**src/rtl/esfa_pkg.sv**
```systemverilog
// Shared definitions for the ESFA command scheduler: command/response field
// layout and the scheduler state encoding.
package esfa_pkg;

  // Command word layout
  localparam int CMD_W            = 48;
  localparam int WILL_WRITE_BIT   = 0;
  localparam int NEW_INDEX_LSB    = 8;
  localparam int NEW_INDEX_W      = 8;
  localparam int NEW_VALUE_LSB    = 16;
  localparam int NEW_VALUE_W      = 8;
  localparam int METADATA_LSB     = 24;
  localparam int METADATA_W       = 8;
  localparam int IS_METADATA_BIT  = 32;
  localparam int SELECTOR_LSB     = 40;
  localparam int SELECTOR_W       = 8;

  // Core response layout (only the low 16 bits carry information)
  localparam int RSP_BOOL_LSB     = 0;
  localparam int RSP_VAL_LSB      = 8;
  localparam int RSP_W            = 8;

  // Scheduler states
  typedef enum logic [1:0] {
    IDLE  = 2'd0,
    ISSUE = 2'd1,
    WAIT  = 2'd2,
    RESP  = 2'd3
  } state_e;

endpackage : esfa_pkg

```
**src/rtl/esfa_rr_arb2.sv**
```systemverilog
// Two-way round-robin arbiter. Produces a one-hot grant; when both requesters
// are active the one that was not granted last time wins.
module esfa_rr_arb2 (
  input  logic [1:0] req,
  input  logic       last_grant,
  input  logic       enable,
  output logic [1:0] gnt
);

  // Grant selection: single requester wins outright, contention goes to !last_grant
  always_comb begin
    // NOTE: every combinational output gets a default first so no path leaves it unassigned (no latch).
    gnt = 2'b00;
    if (enable) begin
      case (req)
        2'b01:   gnt = 2'b01;
        2'b10:   gnt = 2'b10;
        2'b11:   gnt = last_grant ? 2'b01 : 2'b10;
        default: gnt = 2'b00;
      endcase
    end
  end

endmodule : esfa_rr_arb2

```
**src/rtl/esfa_cmd_scheduler.sv**
```systemverilog
// Shares one ESFA core between two requesters. One command in flight at a
// time: accept -> drive core bus for one cycle -> wait core latency ->
// capture result -> hold response until the consumer takes it.
module esfa_cmd_scheduler
  import esfa_pkg::*;
#(
  parameter int               CORE_LAT = 1,
  parameter logic [CMD_W-1:0] NOP_CMD  = '0
) (
  input  logic             clk,
  input  logic             rst,
  input  logic             req0_valid,
  output logic             req0_ready,
  input  logic [CMD_W-1:0] req0_cmd,
  input  logic             req1_valid,
  output logic             req1_ready,
  input  logic [CMD_W-1:0] req1_cmd,
  output logic [CMD_W-1:0] core_cmd,
  input  logic [CMD_W-1:0] core_rsp,
  output logic             rsp_valid,
  input  logic             rsp_ready,
  output logic             rsp_id,
  output logic [RSP_W-1:0] rsp_bool,
  output logic [RSP_W-1:0] rsp_value,
  output logic             busy
);

  localparam int            CNT_W    = $clog2(CORE_LAT + 1);
  localparam logic [CNT_W-1:0] CNT_LOAD = CNT_W'(CORE_LAT - 1);

  state_e             state_q, state_d;
  logic [CMD_W-1:0]   cmd_q, cmd_d;
  logic               id_q, id_d;
  logic               last_grant_q, last_grant_d;
  logic [CNT_W-1:0]   cnt_q, cnt_d;
  logic [RSP_W-1:0]   rsp_bool_q, rsp_bool_d;
  logic [RSP_W-1:0]   rsp_value_q, rsp_value_d;
  logic [1:0]         gnt;

  // Only the low 16 bits of the core response carry the result.
  logic unused_core_rsp;
  assign unused_core_rsp = ^core_rsp[CMD_W-1:RSP_VAL_LSB+RSP_W];

  // Arbitration is only offered in IDLE and never while reset is held.
  esfa_rr_arb2 u_arb (
    .req        ({req1_valid, req0_valid}),
    .last_grant (last_grant_q),
    .enable     ((state_q == IDLE) && !rst),
    .gnt        (gnt)
  );

  // State and datapath registers with synchronous reset
  always_ff @(posedge clk) begin
    // NOTE: sequential state uses non-blocking assignment so every flop samples pre-edge values.
    if (rst) begin
      state_q      <= IDLE;
      cmd_q        <= '0;
      id_q         <= 1'b0;
      last_grant_q <= 1'b1;
      cnt_q        <= '0;
      rsp_bool_q   <= '0;
      rsp_value_q  <= '0;
    end else begin
      state_q      <= state_d;
      cmd_q        <= cmd_d;
      id_q         <= id_d;
      last_grant_q <= last_grant_d;
      cnt_q        <= cnt_d;
      rsp_bool_q   <= rsp_bool_d;
      rsp_value_q  <= rsp_value_d;
    end
  end

  // Next-state and register-update logic
  always_comb begin
    state_d      = state_q;
    cmd_d        = cmd_q;
    id_d         = id_q;
    last_grant_d = last_grant_q;
    cnt_d        = cnt_q;
    rsp_bool_d   = rsp_bool_q;
    rsp_value_d  = rsp_value_q;
    case (state_q)
      IDLE: begin
        if (|gnt) begin
          cmd_d        = gnt[1] ? req1_cmd : req0_cmd;
          id_d         = gnt[1];
          last_grant_d = gnt[1];
          state_d      = ISSUE;
        end
      end
      ISSUE: begin
        cnt_d   = CNT_LOAD;
        state_d = WAIT;
      end
      WAIT: begin
        if (cnt_q == '0) begin
          rsp_bool_d  = core_rsp[RSP_BOOL_LSB +: RSP_W];
          rsp_value_d = core_rsp[RSP_VAL_LSB +: RSP_W];
          state_d     = RESP;
        end else begin
          cnt_d = cnt_q - 1'b1;
        end
      end
      RESP: begin
        if (rsp_ready) state_d = IDLE;
      end
      default: state_d = IDLE;
    endcase
  end

  // Outputs decoded from the current state
  always_comb begin
    req0_ready = gnt[0];
    req1_ready = gnt[1];
    rsp_valid  = (state_q == RESP);
    busy       = (state_q != IDLE);
    core_cmd   = (state_q == ISSUE) ? cmd_q : NOP_CMD;
  end

  assign rsp_id    = id_q;
  assign rsp_bool  = rsp_bool_q;
  assign rsp_value = rsp_value_q;

endmodule : esfa_cmd_scheduler

```
**config.mk**
```make
export PLATFORM = ihp-sg13g2
export DESIGN_NAME = esfa_cmd_scheduler
export DESIGN_NICKNAME = d
export VERILOG_FILES = /design/src/rtl/esfa_pkg.sv /design/src/rtl/esfa_rr_arb2.sv /design/src/rtl/esfa_cmd_scheduler.sv
export SDC_FILE = /design/constraint.sdc
export NUM_CORES = 1
export LEC_CHECK = 0
export ABC_AREA = 1
export BUFFER_PORTS_ARGS = -buffer_cell sg13g2_buf_2
export CELL_PAD_IN_SITES_DETAIL_PLACEMENT = 1
export CELL_PAD_IN_SITES_GLOBAL_PLACEMENT = 1
export CORE_MARGIN = 25
export CORE_UTILIZATION = 38
export DETAILED_ROUTE_END_ITERATION = 8
export PLACE_DENSITY = 0.93
export SLEW_MARGIN = 20
export SYNTH_ARGS = -nofsm -noshare
export SYNTH_HDL_FRONTEND = slang
export SYNTH_SLANG_ARGS = --single-unit
```
**constraint.sdc**
```tcl
create_clock -name clk -period 1.75 [get_ports clk]
set_input_delay 0.35 -clock clk [delete_from_list [all_inputs] [get_ports clk]]
set_output_delay 0.35 -clock clk [all_outputs]
set_load 0.02 [all_outputs]
```
# --- After elaboration in Yosys (flattened, before gate mapping) ---
# Cells that the tools add are included.
classes:
  addsub: 1
  eq_ne: 9
  mux: 11
  bitwise: 1
  reduce_logical: 9
ops:
  columns: ["operator", "n"]
  rows:
  - ["$mux W48", 2]
  - ["$mux W2", 5]
  - ["$eq A2 B2 Y1 const B", 4]
  - ["$pmux W2 S4", 1]
  - ["$pmux W2 S3", 1]
  - ["$eq A2 B1 Y1 const B", 2]
  - ["$ne A2 B1 Y1 const B", 2]
  - ["$reduce_and A2 Y1", 2]
  - ["$reduce_bool A2 Y1", 2]
  - ["$reduce_and A3 Y1", 1]
  - ["$logic_not A2 Y1", 1]
  - ["$ne A2 B2 Y1 const B", 1]
  - ["$pmux W1 S2", 1]
  - ["$reduce_or A2 Y1", 1]
  - ["$logic_and A1 B1 Y1", 1]
  - ["$logic_not A1 Y1", 1]
  - ["$mux W1", 1]
  - ["$not A1 Y1", 1]
  - ["$sub A1 B1 Y1 const B", 1]
totals:
  ff_bits: 69
  inputBits: 149
  elab_cells: 38

# --- Depth between registers and ports, before layout ---
# Gate-level depths: netlist of run 1.
depth:
  word_depth: 6
  ltp_mapped: 11

# --- By module ---
# Synthesis of run 1 repeated with hierarchy kept, for this count alone.
unflattened:
  cells_unflattened: 717
  area_unflattened_um2: 8065.0
modules_own_cells:
  columns: ["mod", "n_inst", "cells_per_inst", "area_each_um2", "seq_area_each_um2"]
  rows:
  - ["esfa_cmd_scheduler", 1, 709, 7985.2, 3331.2]
  - ["esfa_rr_arb2", 1, 8, 79.8, 0.0]

# --- Least setup slack after synthesis of run 1 ---
# No wires, ideal clock.
synth_timing:
  path_type: "input to output"
  from: "input port req1_valid"
  to: "output port req0_ready"
  t_arrival_ps: 846
  setup_slack_ps: 554
  stages: 7
  n_path_buf: 2
  path_cell_list: "inv_1 > nor2_1 > nor2b_1 > nand2_1 > buf_2 > buf_1 > inv_1"
synth_via:
  elab_chain_cells: 3
  word_cells_on_any_way: 5
synth_lines:
  columns: ["element", "line_no", "source"]
  rows:
  - ["start, declared", "esfa_cmd_scheduler.sv:15", "input logic req1_valid,"]
  - ["$eq A2 B2 Y1 or $eq A2 B1 Y1 (tied branches)", "esfa_rr_arb2.sv:15", "case (req)"]
  - ["$pmux W2 S3 (*)", "esfa_rr_arb2.sv:15", null]
  - ["$mux W2 (*)", "esfa_rr_arb2.sv:14", "if (enable) begin"]
  - ["end, declared", "esfa_cmd_scheduler.sv:13", "output logic req0_ready,"]
# Every way passes the cells marked *; elsewhere a longest branch is shown, timed or not.

# --- Worst setup path after layout of run 1 ---
layout_timing:
  from: "register state_q[1]"
  to: "output port core_cmd[19]"
layout_via:
  elab_chain_cells: 2
layout_lines:
  columns: ["element", "line_no", "source"]
  rows:
  - ["start, declared", "esfa_cmd_scheduler.sv:31", "state_e state_q, state_d;"]
  - ["start signal, assigned", "esfa_cmd_scheduler.sv:64", "state_q <= state_d;"]
  - ["$eq A2 B1 Y1", "esfa_cmd_scheduler.sv:118", "core_cmd = (state_q == ISSUE) ? cmd_q : NOP_CMD;"]
  - ["$mux W48", "esfa_cmd_scheduler.sv:118", null]
  - ["end, declared", "esfa_cmd_scheduler.sv:18", "output logic [CMD_W-1:0] core_cmd,"]
# Every way passes these cells.

==> metrics.txt, run 1 <==
1st-pass router iterations=4; Post-CTS Setup Inserts=0; pre-CTS setup slack=0.128 ns; clock buffer depth=2; Seq/Total Area, Yosys=0.440; Hold Worst Slack=0.216 ns; Die H=191 um; io pins=218; RSZ-0062 raised after global routing=false; TAP cells=0; Final #Nets=1067; mean area per synthesized cell=12.3 um2; Hold Buf Count CTS=0; DR DRC count=0; pwr dens=483 mW/mm2; layout cell share with drive strength beyond 1=0.231; GRT Resource Usage Total=0.0829; CP Launch Type=flop; DRT Metal2 WL=13300 um; htree depth=4; crit share post-route=0.909; Metal4 routed WL=183 um; CTS Sinks=68; PortBufs=185; worst hold path class=input pin to flop; Peak VDD IR=11000 uV; via count=4413; drt initial violations=193; GP Congestion=0.573; CTS Root Cell=buf_8; Final WS setup=0.160 ns; post-DP HPWL=18200 um; CTS tree=built; DP Cell Count=899; Crit. End Element=primary output; unique cell type count in the Yosys netlist=17; worst-margin pin slew=0.245 ns; max-fanout violation count=1; highest clock rate=629 MHz; WL final=22400 um; vias in the first global route=4750; antenna violations before repair=0; Final TNS setup=0 ns; CTS clock-pin slew for the worst setup and hold paths=0.03 ns; clock skew=0.00481 ns; synth top area cells=dfrbpq_1 44%, nand2_1 19%, nor2_1 9.6%; Synth Cell Area=0.00757 mm2; die area=0.0365 mm2; core footprint=0.0191 mm2; status=finished, violations left; largest net degree at the start of global routing=17; post_cts resized=0; total global routing overflow=0; Routed Antenna Nets=0; Die Wd=191 um; Ys Warns=1; antenna diode instance count=0; worst-path maximum fanout=8; CP required=1.40 ns; Initial Util=0.396; type of the worst setup path=flop to primary output; failing checks=max-fanout violations; Yosys top cell area share=0.440; first-pass GRT wire length=34000 um; endpoints failing hold=0; number of synthesized register bits=68; Pleak=0.482 uW; vias per std cell=4.76; Worst Path Arrival=1.24 ns; synthesis-to-finish area growth=41.0%; Final Critical Period=1.59 ns; cell taking the most area after synthesis=dfrbpq_1; fin. max-slew vios=0; Metal3 WL=8950 um; std cell rows=36; Clock Latency Late Sink=0.29 ns; Mapped Cells=618; Layout Cells excl Fill=928; DR WL/cell=24.2 um; CTS Buf Count=17; Setup-failing EPs final=0; max-cap violation count=0; Worst slew margin=0.902
==> metal layers <==
layer	part of all wire	global-route usage	up-vias
Metal4	0.0082	0	0
Metal3	0.40	0.120	39
Metal1	-	-	2447
Metal5	0	0	-
Metal2	0.59	0.223	1927
==> per-stage QoR <==
stage	area, um2	util	power [uW]
CTS	10700	0.557	5190
floorplan	8060	-	2870
global placement	9850	0.515	3130
global route	10700	0.558	5370
finish	10700	0.558	5150
detailed placement	9850	0.515	3160
==> synth_stat cells <==
cell      count
buf_8         4
nand2b_1      1
a21oi_1      19
nand2_2       1
nor3_2        1
nand3_1      49
buf_4         5
buf_1        26
nor2_1      100
dfrbpq_1     68
buf_2         8
nor2b_1      49
inv_4         1
inv_1        70
nand2_1     198
o21ai_1      17
tiehi         1
==> area by class of cell <==
| type | instances | area [um2] |
|---|---|---|
| fillers | 1502 | 8460 |
| inverters | 71 | 392 |
| tie cells | 68 | 494 |
| clock inverters | 12 | 65.3 |
| repair buffers | 257 | 2230 |
| flip-flops and latches | 68 | 3330 |
| multi-input cells | 435 | 3420 |
| clock buffers | 17 | 749 |
==> logic make-up after synthesis <==
group                  after synthesis  share of synthesized area
AO/OA/AOI/OAI                       36                     0.0431
flip-flops                          68                      0.440
buffers and inverters              114                      0.108
other                                1                   0.000958
AND/OR/NAND/NOR                    399                      0.408
==> placed cells by master, fill, tap and decap left out, drive strengths merged <==
cell type,netlist,final
dfrbpq,68,68
nand3,49,49
inv,71,83
a21oi,19,19
nor2,100,100
o21ai,17,17
tiehi,1,68
nor3,1,1
nor2b,49,49
nand2,199,199
buf,43,274
nand2b,1,1
==> where the power goes <==
group | internal, uW | switching (uW)
Combinational | 311 | 467
Sequential | 2340 | 38.5
Clock | 1390 | 613
==> path summary, 6_finish.rpt <==
check / endpoint / depth (start not counted) / slack [ns] / startpoint
max: core_cmd[19] / 6 / 0.16 / state_q[1]$_SDFFE_PP0P_
min reg2reg: rsp_id$_SDFFE_PP0P_ / 2 / 0.32 / rsp_id$_SDFFE_PP0P_
min: state_q[1]$_SDFFE_PP0P_ / 2 / 0.22 / rst
max reg2reg: cmd_q[5]$_SDFFE_PP0P_ / 8 / 0.34 / state_q[0]$_SDFFE_PP0P_
==> worst max-delay path, cell delays in order (launching register included) <==
cell      delay (ns)
dfrbpq_1        0.19
inv_1           0.10
nand2_2         0.11
buf_1           0.18
buf_2           0.16
nor2_1          0.08
buf_2           0.13
==> registers in the layout, indices dropped and copies added, names as in the netlist <==
name / cells
cmd_q: 48
last_grant_q: 1
rsp_bool: 8
rsp_id: 1
rsp_value: 8
state_q: 2
(Power assumes the default switching activity.)
==> run 2, diff against run 1 <==
- BUFFER_PORTS_ARGS: -buffer_cell sg13g2_buf_2 -> -buffer_cell sg13g2_buf_4
==> run 2 against run 1 <==
Effect of this change: the flow still finishes with violations (max-fanout violations); global-route usage rose by 0.73 points; clock power fell by 2%; critical path depth rose by 2; total power rose by 1.4%; largest power group unchanged.
==> metrics.txt, run 2 (synthesized netlist as in run 1, its figures left out) <==
Internal=4120 uW; final design utilization=0.608; TAP cells=0; Clk pwr share=0.375; worst r2r dst=cmd_q[12]$_SDFFE_PP0P_; worst-margin pin slew=0.302 ns; Routed Antenna Nets=0; FF-to-FF path depth=8; CP most frequent cell=nand2_1; fin. max-slew vios=0; CP required=1.92 ns; commonest cells after routing, fill and taps aside=198 x nand2_1, 185 x buf_4, 100 x nor2_1; GRT Resource Usage Total=0.0902; Die H=191 um; combinational share of power=0.170; largest net degree at the start of global routing=17; DR DRC count=0; layout cell share with drive strength beyond 1=0.228; CTS tree=built; Critical Path End=cmd_q[12]$_SDFFE_PP0P_; Hold Buf Count CTS=0; pre-CTS setup slack=0.0266 ns; CTS Root Cell=buf_8; post-route cell area=0.0116 mm2; Worst Path Arrival=1.73 ns; Critical path origin=state_q[0]$_SDFFE_PP0P_; vias in the first global route=4857; Final TNS setup=0 ns; total global routing overflow=0; Final Critical Period=1.56 ns; htree depth=4; vias per std cell=4.95; worst-path maximum fanout=8; post_cts resized=0; Crit path largest cell delay=0.30 ns; highest clock rate=643 MHz; Final #Nets=1063; Initial Util=0.396; synthesis-to-finish area growth=53.6%; clock skew=0.0100 ns; RSZ-0062 raised after global routing=false; Final WS setup=0.194 ns; 1st-pass router iterations=4; Clock Latency Late Sink=0.30 ns; Psw=1100 uW; failing checks=max-fanout violations; type of the worst setup path=flop to flop; worst hold path class=input pin to flop; drt initial violations=241; crit share post-route=0.889; pwr dens=449 mW/mm2; first-pass GRT wire length=36100 um; most common cell after layout, fill and taps aside=nand2_1; WL final=24200 um; clock buffer depth=2; DR WL/cell=26.2 um; max-fanout violation count=1; io pins=218; Setup-failing EPs final=0; status=finished, violations left; dpl cell area=0.0108 mm2; core footprint=0.0191 mm2; CTS Sinks=68; post-DP HPWL=19900 um; R2R setup slack=0.19 ns; reg2reg start=state_q[0]$_SDFFE_PP0P_; GP Congestion=0.580; Die Wd=191 um; Critical Path, Cell by Cell=nor3_2, nand2_1, nand2_2, buf_2, buf_1, nand2_1, nor2b_1, nor2_1; endpoints failing hold=0; antenna violations before repair=0; antenna diode instance count=0; CP Launch Type=flop; Peak VDD IR=9050 uV; die area=0.0365 mm2; Pleak=0.453 uW; via count=4574; switch share=0.211; Worst slew margin=0.880; sequential power share=0.455; PortBufs=185; Largest register FFs=48; Crit. End Element=flop; max-cap violation count=0; Post-CTS Setup Inserts=0; CTS clock-pin slew for the worst setup and hold paths=0.03 ns; std cell rows=36; Most flops, register=cmd_q; Crit-path slowest cell=nand2_1; CTS Buf Count=17
[run 2: changes by cell type in the layout (fill, tap and decap cells not counted)]
cell / change
nand2_2: -1
buf_4: +183
nand2_1: +1
buf_1: -2
buf_2: -185
[run 2: area by class of cell]
cell class | count | area [um2]
Timing Repair Buffer | 253 | 3190
Inverter | 71 | 392
Fill cell | 1410 | 7500
Sequential cell | 68 | 3330
Clock inverter | 12 | 65.3
Multi-Input combinational cell | 435 | 3410
Tie cell | 68 | 494
Clock buffer | 17 | 749
[run 2: metal layers]
metal   up-vias  routed length (um)  global-route usage
Metal4        0                 505             0.00354
Metal2     2072               14500               0.248
Metal5        -                   0                   0
Metal3       57                9240               0.123
Metal1     2445                   -                   -
[run 2: worst max-delay path, delay by kind of cell, from the launching register on]
family | cells | cell delay, ns
buf+inv | 2 | 0.29
flops | 1 | 0.22
simple gates | 6 | 0.94
[run 2: through the flow]
step / power (uW) / instances / hold slack [ns]
6_report: 5220 / 924 / 0.209
2_1_floorplan: 2870 / 685 / 0.298
3_3_place_gp: 3220 / 895 / 0.301
4_1_cts: 5270 / 924 / 0.188
5_1_grt: 5440 / 924 / 0.199
3_5_place_dp: 3270 / 895 / 0.312
[run 2: worst min path at each step]
stage                              start                        end  slack (ns)  cells after the start
2_1_floorplan  last_grant_q$_SDFFE_PP1P_  last_grant_q$_SDFFE_PP1P_        0.30                      2
5_1_grt                              rst    state_q[1]$_SDFFE_PP0P_        0.20                      2
6_report                             rst    state_q[1]$_SDFFE_PP0P_        0.21                      2
3_3_place_gp         rsp_id$_SDFFE_PP0P_        rsp_id$_SDFFE_PP0P_        0.30                      2
4_1_cts                              rst    state_q[1]$_SDFFE_PP0P_        0.19                      2
3_5_place_dp         rsp_id$_SDFFE_PP0P_        rsp_id$_SDFFE_PP0P_        0.31                      2
[run 2: power groups by stage]
stage	Clock, uW	Sequential (uW)	Combinational, uW
after floorplan	0	2400	463
after global placement	0	2390	829
after detailed placement	0	2400	872
after CTS	1990	2380	893
after global routing	2070	2390	991
final	1960	2380	888
==> run 3, diff against run 2 <==
- CORE_MARGIN: 25 -> 20
==> run 3 against run 2 <==
Effect of this change: the flow still finishes with violations (max-fanout violations); clock skew shrank 0.0041 ns; clock power is essentially flat; non-clock buffer count shrank 7; sequential power is essentially flat; highest routed layer is now Metal5.
==> metrics.txt, run 3 (synthesized netlist as in run 1, its figures left out) <==
status=finished, violations left; failing checks=max-fanout violations; R2R setup slack=0.31 ns; FF-to-FF path depth=8; worst r2r dst=cmd_q[28]$_SDFFE_PP0P_; RSZ-0062 raised after global routing=false; io pins=218; DR DRC count=0; max-fanout violation count=1; clock skew=0.00592 ns; synthesis-to-finish area growth=53.4%; Routed Antenna Nets=0; Final TNS setup=0 ns; core footprint=0.0191 mm2; Hold Path End=state_q[1]$_SDFFE_PP0P_; highest clock rate=625 MHz; WHS Path Cells=2; vias per std cell=4.97; worst hold path class=input pin to flop; CTS Buf Count=17; TAP cells=0; Pleak=0.453 uW; die area=0.0328 mm2; max-cap violation count=0; PortBufs=185; total power=5220 uW; DRT Metal2 WL=13800 um; crit share post-route=0.914; antenna violations before repair=0; Largest register FFs=48; htree depth=4; CTS clock-pin slew for the worst setup and hold paths=0.03 ns; type of the worst setup path=flop to primary output; Clock Latency Late Sink=0.29 ns; vias in the first global route=4949; commonest cells after routing, fill and taps aside=197 x nand2_1, 186 x buf_4, 100 x nor2_1; total global routing overflow=0; Hold Buf Count CTS=0; worst-margin pin slew=0.327 ns; Die Wd=181 um; Die H=181 um; post-DP HPWL=18600 um; Metal3 WL=8590 um; CP required=1.40 ns; 1st-pass router iterations=4; Final #Nets=1056; endpoints failing hold=0; most common cell after layout, fill and taps aside=nand2_1; Most flops, register=cmd_q; via count=4556; Critical path origin=state_q[1]$_SDFFE_PP0P_; clock buffer depth=2; CTS Root Cell=buf_8; Setup-failing EPs final=0; fin. max-slew vios=0; reg2reg start=state_q[0]$_SDFFE_PP0P_; Worst Path Arrival=1.25 ns; Crit. End Element=primary output; worst-path maximum fanout=8; DR WL/cell=25.1 um; std cell rows=36; CP Launch Type=flop; Peak VDD IR=8120 uV; GRT Resource Usage Total=0.0961; Initial Util=0.396; HP Start=rst; GP Congestion=0.598; CTS tree=built; antenna diode instance count=0; Worst slew margin=0.870; layout cell share with drive strength beyond 1=0.234; drt initial violations=218; Metal4 routed WL=635 um; Final Critical Period=1.60 ns; pwr dens=450 mW/mm2; WL final=23000 um; CTS Sinks=68; first-pass GRT wire length=35600 um; largest net degree at the start of global routing=17
==> run 3: cell types whose count changed in the layout (fill, tap and decap cells not counted), sizes merged <==
cell  before  now
buf      270  263
==> run 3: final cells by class <==
| class | instances | area [um2] |
|---|---|---|
| clock buffer | 17 | 749 |
| clock inverter | 12 | 65.3 |
| fill | 1411 | 7520 |
| inverter | 71 | 392 |
| multi-input combinational | 435 | 3420 |
| sequential | 68 | 3330 |
| tie | 68 | 494 |
| timing repair buffer | 246 | 3160 |
==> run 3: stage by stage <==
stage	util	hold slack [ns]	std cells	worst slack [ns]	area (um2)
3_3_place_gp	0.564	0.301	888	0.213	10800
5_1_grt	0.607	0.207	917	0.0611	11600
4_1_cts	0.607	0.201	917	0.0647	11600
2_1_floorplan	-	0.298	685	0.554	8060
3_5_place_dp	0.564	0.325	888	0.157	10800
6_report	0.607	0.210	917	0.150	11600
==> run 3: repair_timing <==
action                                  4_1_cts  5_1_grt
endpoints found under the setup margin        0        7
gates resized for setup                       0        1
setup buffers                                 0        0
==> run 3: worst max-delay path by stage <==
stage / end / slack (ns) / cells after the start
final: core_cmd[8] / 0.15 / 6
after global routing: core_cmd[10] / 0.06 / 6
after CTS: core_cmd[8] / 0.06 / 6
after detailed placement: cmd_q[29]$_SDFFE_PP0P_ / 0.16 / 11
after global placement: cmd_q[21]$_SDFFE_PP0P_ / 0.21 / 11
after floorplan: req0_ready / 0.55 / 7
==> run 3: power by group <==
part / internal [uW] / total [uW] / switching [uW]
combinational: 402 / 880 / 478
clock: 1390 / 1970 / 580
sequential: 2340 / 2380 / 41.9
==> run 3: worst max-delay path, stage by stage, from the launching register on <==
cell and delay [ns]:
dfrbpq_1 0.20, inv_1 0.10, nand2_2 0.13, buf_4 0.14, buf_1 0.15, nor2_1 0.11, buf_4 0.14
==> run 3: per-layer routing <==
| metal | global-route usage | vias up | part of all wire |
|---|---|---|---|
| Metal5 | 0 | - | 0.00043 |
| Metal1 | - | 2435 | - |
| Metal2 | 0.268 | 2029 | 0.60 |
| Metal4 | 0.00354 | 6 | 0.028 |
| Metal3 | 0.130 | 86 | 0.37 |
